### config.mk
export PLATFORM = asap7
export DESIGN_NAME = bcd_to_8segment
export DESIGN_NICKNAME = d
export VERILOG_FILES = /design/src/rtl/seg_pkg.sv /design/src/rtl/bcd_seg_lut.sv /design/src/rtl/bcd_to_8segment.sv
export SDC_FILE = /design/constraint.sdc
export NUM_CORES = 1
export LEC_CHECK = 0
export BUFFER_PORTS_ARGS = -buffer_cell BUFx4_ASAP7_75t_R
export CAP_MARGIN = 30
export CORE_MARGIN = 1
export CORE_UTILIZATION = 44
export CORNER = TC
export CTS_CLUSTER_SIZE = 14
export DETAILED_ROUTE_END_ITERATION = 8
export PLACE_DENSITY_LB_ADDON = 0.1
export SYNTH_ARGS = -nofsm -noshare
export SYNTH_HDL_FRONTEND = slang
export SYNTH_SLANG_ARGS = --single-unit
export TNS_END_PERCENT = 50
### constraint.sdc
# times in ps, capacitances in fF
create_clock -name clock -period 250 [get_ports clock]
set_clock_uncertainty 10 [all_clocks]
set_input_delay 62.5 -clock clock [delete_from_list [all_inputs] [get_ports clock]]
set_output_delay 62.5 -clock clock [all_outputs]
set_load 10 [all_outputs]
### src/rtl/seg_pkg.sv
// Shared segment-pattern constants for the BCD seven-segment decoder.
// Patterns are active-low, common-anode, ordered {g,f,e,d,c,b,a}.
package seg_pkg;

    typedef logic [7:0] seg_t;

    localparam logic [6:0] SEG_0 = 7'h40;
    localparam logic [6:0] SEG_1 = 7'h79;
    localparam logic [6:0] SEG_2 = 7'h24;
    localparam logic [6:0] SEG_3 = 7'h30;
    localparam logic [6:0] SEG_4 = 7'h19;
    localparam logic [6:0] SEG_5 = 7'h12;
    localparam logic [6:0] SEG_6 = 7'h02;
    localparam logic [6:0] SEG_7 = 7'h78;
    localparam logic [6:0] SEG_8 = 7'h00;
    localparam logic [6:0] SEG_9 = 7'h10;
    localparam logic [6:0] SEG_A = 7'h08;
    localparam logic [6:0] SEG_B = 7'h03;
    localparam logic [6:0] SEG_C = 7'h46;
    localparam logic [6:0] SEG_D = 7'h21;
    localparam logic [6:0] SEG_E = 7'h06;
    localparam logic [6:0] SEG_F = 7'h0E;

    localparam logic [6:0] SEG_DARK7  = 7'h7F;
    localparam seg_t       SEG_BLANK  = 8'hFF;
    localparam seg_t       SEG_ALL_ON = 8'h00;

endpackage

### src/rtl/bcd_seg_lut.sv
// Combinational 4-bit digit to 7-segment glyph lookup (active-low).
// Build macro BCD_HEX_EN: defined shows A-F for codes 10-15, undefined darkens them.
module bcd_seg_lut
    import seg_pkg::*;
(
    input  logic [3:0] num,
    output logic [6:0] pattern
);

    // Glyph decode; non-BCD codes depend on the build option
    always_comb begin
        pattern = SEG_DARK7;
        case (num)
            4'd0:    pattern = SEG_0;
            4'd1:    pattern = SEG_1;
            4'd2:    pattern = SEG_2;
            4'd3:    pattern = SEG_3;
            4'd4:    pattern = SEG_4;
            4'd5:    pattern = SEG_5;
            4'd6:    pattern = SEG_6;
            4'd7:    pattern = SEG_7;
            4'd8:    pattern = SEG_8;
            4'd9:    pattern = SEG_9;
`ifdef BCD_HEX_EN
            4'd10:   pattern = SEG_A;
            4'd11:   pattern = SEG_B;
            4'd12:   pattern = SEG_C;
            4'd13:   pattern = SEG_D;
            4'd14:   pattern = SEG_E;
            4'd15:   pattern = SEG_F;
`endif
            default: pattern = SEG_DARK7;
        endcase
    end

endmodule

### src/rtl/bcd_to_8segment.sv
// Registered BCD-to-seven-segment digit driver with DP, lamp test, blanking and ripple blanking.
// Build macro BCD_HEX_EN selects hex glyphs for codes 10-15 (see bcd_seg_lut).
module bcd_to_8segment
    import seg_pkg::*;
(
    input  logic       clock,
    input  logic       reset,
    input  logic [3:0] num,
    input  logic       dp,
    input  logic       blank,
    input  logic       lamp_test,
    input  logic       rbi,
    output logic [7:0] seg,
    output logic       rbo
);

    logic [6:0] glyph_s;
    seg_t       seg_next_s;
    logic       rbo_next_s;
    seg_t       seg_r;
    logic       rbo_r;

    bcd_seg_lut u_lut (
        .num     (num),
        .pattern (glyph_s)
    );

    // Override priority: lamp test beats blank beats ripple blank beats normal decode
    always_comb begin
        seg_next_s = SEG_BLANK;
        rbo_next_s = 1'b0;
        if (lamp_test) begin
            seg_next_s = SEG_ALL_ON;
        end else if (blank) begin
            seg_next_s = SEG_BLANK;
        end else if (rbi && (num == 4'd0)) begin
            // A suppressed leading zero also darkens its DP and tells the next digit down
            seg_next_s = SEG_BLANK;
            rbo_next_s = 1'b1;
        end else begin
            seg_next_s = {~dp, glyph_s};
        end
    end

    // Output register with synchronous reset to a dark digit
    always_ff @(posedge clock) begin
        if (reset) begin
            seg_r <= SEG_BLANK;
            rbo_r <= 1'b0;
        end else begin
            seg_r <= seg_next_s;
            rbo_r <= rbo_next_s;
        end
    end

    assign seg = seg_r;
    assign rbo = rbo_r;

endmodule

* Word-level counts from Yosys, hierarchy flattened
Memories as Yosys holds them, arrays and structs flattened.
Index checks and enable logic that the tools add are counted.
** Cells by class
- Mux-type cells :: 4
- Bitwise gates (word level) :: 1
- Reductions and logical operators :: 3
** Operators with widths (number)
- $mux 8 :: 3
- $logic_not 4->1 :: 1
- $reduce_or 3->1 :: 1
- $logic_and 1x1->1 :: 1
- $mux 1 :: 1
- $not 1->1 :: 1
** Word-level totals
- Memories kept :: 1
- Output and inout port bits :: 9
- ROM bits :: 112
- Bits in registers :: 9
** Memories
- (name not given) :: words 16, bits a word 7, read ports 1, clocked after memory_dff 0, write ports 0, RTL line bcd_seg_lut.sv:13 : case (num)

* Logic depth before layout (Yosys ltp)
- Depth in word-level cells :: 5
- Mapped depth :: 5

* Hierarchy
From an unflattened synthesis, not the netlist that was laid out.
** Second synthesis, totals
- Cells, all modules :: 75
- Area, all modules :: 9.331 um^2
** By module, submodules not included
- bcd_to_8segment :: area an instance 6.678 um^2, cells an instance 50, instances 1
- bcd_seg_lut :: area an instance 2.654 um^2, cells an instance 25, instances 1

* Least setup slack after synthesis
No wires, ideal clock.
- Kind :: input to register
- Start point :: in num[2]
- End point :: reg seg_r[1], in the netlist seg[1]
- Path buffers :: 1
- Required time :: 222.4 ps
- Cell stages on the path :: 5
- Setup slack :: 45.6 ps
- Arrival :: 176.8 ps
- Cells stage by stage :: BUFx6f > NOR2x1 > AND4x2 > OA21x2 > OR3x1
** Between the ends
- Longest elaborated chain between the ends :: 5
** Ends and longest elaborated chain
- from (decl) :: RTL line bcd_to_8segment.sv:8 : input logic [3:0] num,
- parallel branches: the longest is 2 deep, another holds $mem_v2 16x7
- $mux 8 * :: RTL line bcd_to_8segment.sv:36 : end else if (rbi && (num == 4'd0)) begin
- $mux 8 * :: RTL line bcd_to_8segment.sv:34 : end else if (blank) begin
- $mux 8 * :: RTL line bcd_to_8segment.sv:32 : if (lamp_test) begin
- to (signal assigned) :: RTL line bcd_to_8segment.sv:51 : seg_r <= seg_next_s;
- to (decl) :: RTL line bcd_to_8segment.sv:20 : seg_t seg_r;
Every way passes the cells marked *.
A chain may end at the register's enable or synchronous reset.

* Worst setup path in the final report
- Start point :: reg seg_r[6], in the netlist seg[6]
- End point :: out seg[6]
** RTL lines
- to (decl) :: RTL line bcd_to_8segment.sv:13 : output logic [7:0] seg,
No word-level cell between the ends.

==> metrics <==
status=finished, final reports clean; PortBufs=18; CTS sink cnt=9; Ant. Diodes=0; WP data required=178 ps; Antenna Nets Post-Route=0; Worst Hold End=seg[4]; Synthesized Nets=74; Peak VDD IR=3560 µV; commonest cells after routing, fill and taps aside=BUFx4, INVx1, DFFHQNx1; CTS Buffer Depth=2; Total Routed Length=114 µm; layout cell share with drive strength beyond 1=0.452; Hold Crit Class=input port to flip-flop; via count of the first global-routing pass=546; simple-gate portion of the synthesized area=0.271; Worst Path Arrival=134 ps; Hold Startpoint=reset; actual slew at the worst max-slew pin=34.4 ps; die area=36.6 µm²; H-tree level count=1; Fmax achieved=4850 MHz; number of synthesized register bits=9; P&R area growth vs syn=36.8%; TritonCTS Buffers=3; DR DRC count=0; slowest stage cell, crit path=DFFHQNx1; final setup TNS=0 ps; final cell count without fillers=112; XOR/XNOR Fraction of Synth Area=0.0222; fin crit period=206 ps; Max Cap Viol=0; crit path max fanout=1; gpl congestion=0.478; Reg clk slew, reported paths=17 ps; Crit path largest cell delay=51 ps; post-cts sizing count=0; Post-Synthesis Cells=64; CP Buf/Inv Count=2; Pins Over Slew Limit=0; CORE AREA=15.1 µm²; post-synthesis compound-gate area fraction=0.180; CP cell instances=INVx1, BUFx4; DRT iter0 DRCs=2; Power Density=11,400 nW/µm²; average size of a mapped cell=0.113 µm²; DR WL/cell=1.02 µm; root buf cell=BUFx2; CP Class=flip-flop to output pin; Synth Cell Area=7.22 µm²; period utilization=0.825; largest net degree at the start of global routing=11; grt ovf=0; Unique masters post-synth=20; setup violators final=0; CTS Hold Bufs=0; sequential fraction of the synthesis area=0.364; hpwl dp=97.3 µm; Worst setup SP type=flip-flop; IO Pins=19; unrepaired setup endpoints after global routing=no; commonest non-fill, non-tap cell in the layout=BUFx4; Chip Width=6.05 µm; Initial Util=0.478; hold path cells=2; Inst Count DP=108; CP delay by family, top=flip-flops; vias=532; wl on M2=41 µm; largest family of logic cells by synthesized area=simple AND/OR/NAND/NOR gates; Site Rows=14; # Post-CTS Setup Buffers=0; Die H=6.05 µm; vias per inst=4.75; Slew headroom=0.892; Top Layer Used=M5; nets=95; post-synthesis adder-cell area fraction=0.0182; Worst setup EP type=output pin; Yosys warning total=1; final hold vios=0; M4 routed WL=13 µm; wire length on M3=48 µm; DRT Pass-1 Iters=2; TritonCTS clock tree=done; global-route wire length before repair=196 µm; static leakage=8.22 nW; Total GRT Usage=0.0432
through the flow:
stage	worst slack, ps	cell area (µm²)	power [mW]	util	hold slack (ps)
after floorplan	45.6	7.22	0.0738	-	58.2
after global placement	24.0	9.58	0.0840	0.634	88.4
after CTS	43.0	9.87	0.113	0.653	45.5
final	43.7	9.87	0.113	0.653	45.9
after detailed placement	22.7	9.58	0.0842	0.634	88.2
after global routing	37.9	9.87	0.116	0.653	45.5
synth_stat cells:
library cell / instances / area share
NAND2x1: 4 / 0.048
XOR2x2: 1 / 0.022
AND4x2: 1 / 0.016
AND2x2: 2 / 0.024
INVx1: 16 / 0.097
AND4x1: 2 / 0.028
AO21x1: 4 / 0.048
BUFx6f: 2 / 0.040
AND3x1: 2 / 0.024
OA211x2: 1 / 0.016
AO32x1: 1 / 0.016
OA21x2: 7 / 0.099
OR2x2: 1 / 0.012
MAJx2: 1 / 0.018
NOR2x1: 2 / 0.024
DFFHQNx1: 9 / 0.36
OR4x2: 1 / 0.016
INVx2: 1 / 0.0081
OR5x1: 1 / 0.016
OR3x1: 5 / 0.061
report_power, final:
part,internal [mW],total (mW),switching (mW)
sequential,0.0453,0.0461,0.000775
combinational,0.0156,0.0367,0.0211
clock,0.0161,0.0298,0.0136
worst max path at each step:
stage                     startpoint      to  depth (start not counted)
after floorplan               num[2]  seg[1]                          5
after global placement        num[2]  seg[1]                          5
after detailed placement      num[2]  seg[1]                          5
after CTS                     seg[6]  seg[6]                          2
after global routing          seg[6]  seg[6]                          2
final                         seg[6]  seg[6]                          2
final cells by class:
class | instances | area (µm²)
timing repair buffer | 18 | 1.84
sequential | 9 | 2.62
clock buffer | 4 | 0.292
inverter | 17 | 0.758
multi-input combinational | 36 | 3.54
fill | 86 | 5.23
tap | 28 | 0.816
per-layer routing:
| metal | track usage | vias up |
|---|---|---|
| M1 | - | 247 |
| M2 | 0.0714 | 245 |
| M3 | 0.0823 | 29 |
| M4 | 0.0203 | 11 |
| M5 | 0.0417 | 0 |
| M6 | 0 | 0 |
| M7 | 0 | - |
sequential cells by signal, summed over array words and instances (netlist names):
register  cells
seg           8
rbo           1
logic make-up (layout without fill, tap and decap cells):
| logic type | Yosys count | count (layout) |
|---|---|---|
| buffers and inverters | 19 | 39 |
| DFF | 9 | 9 |
| AOI/OAI and AO/OA | 13 | 13 |
| and+or+nand+nor | 21 | 21 |
| xor gates and xnor gates | 1 | 1 |
| adders and majority gates | 1 | 1 |
(Power assumes the default switching activity.)
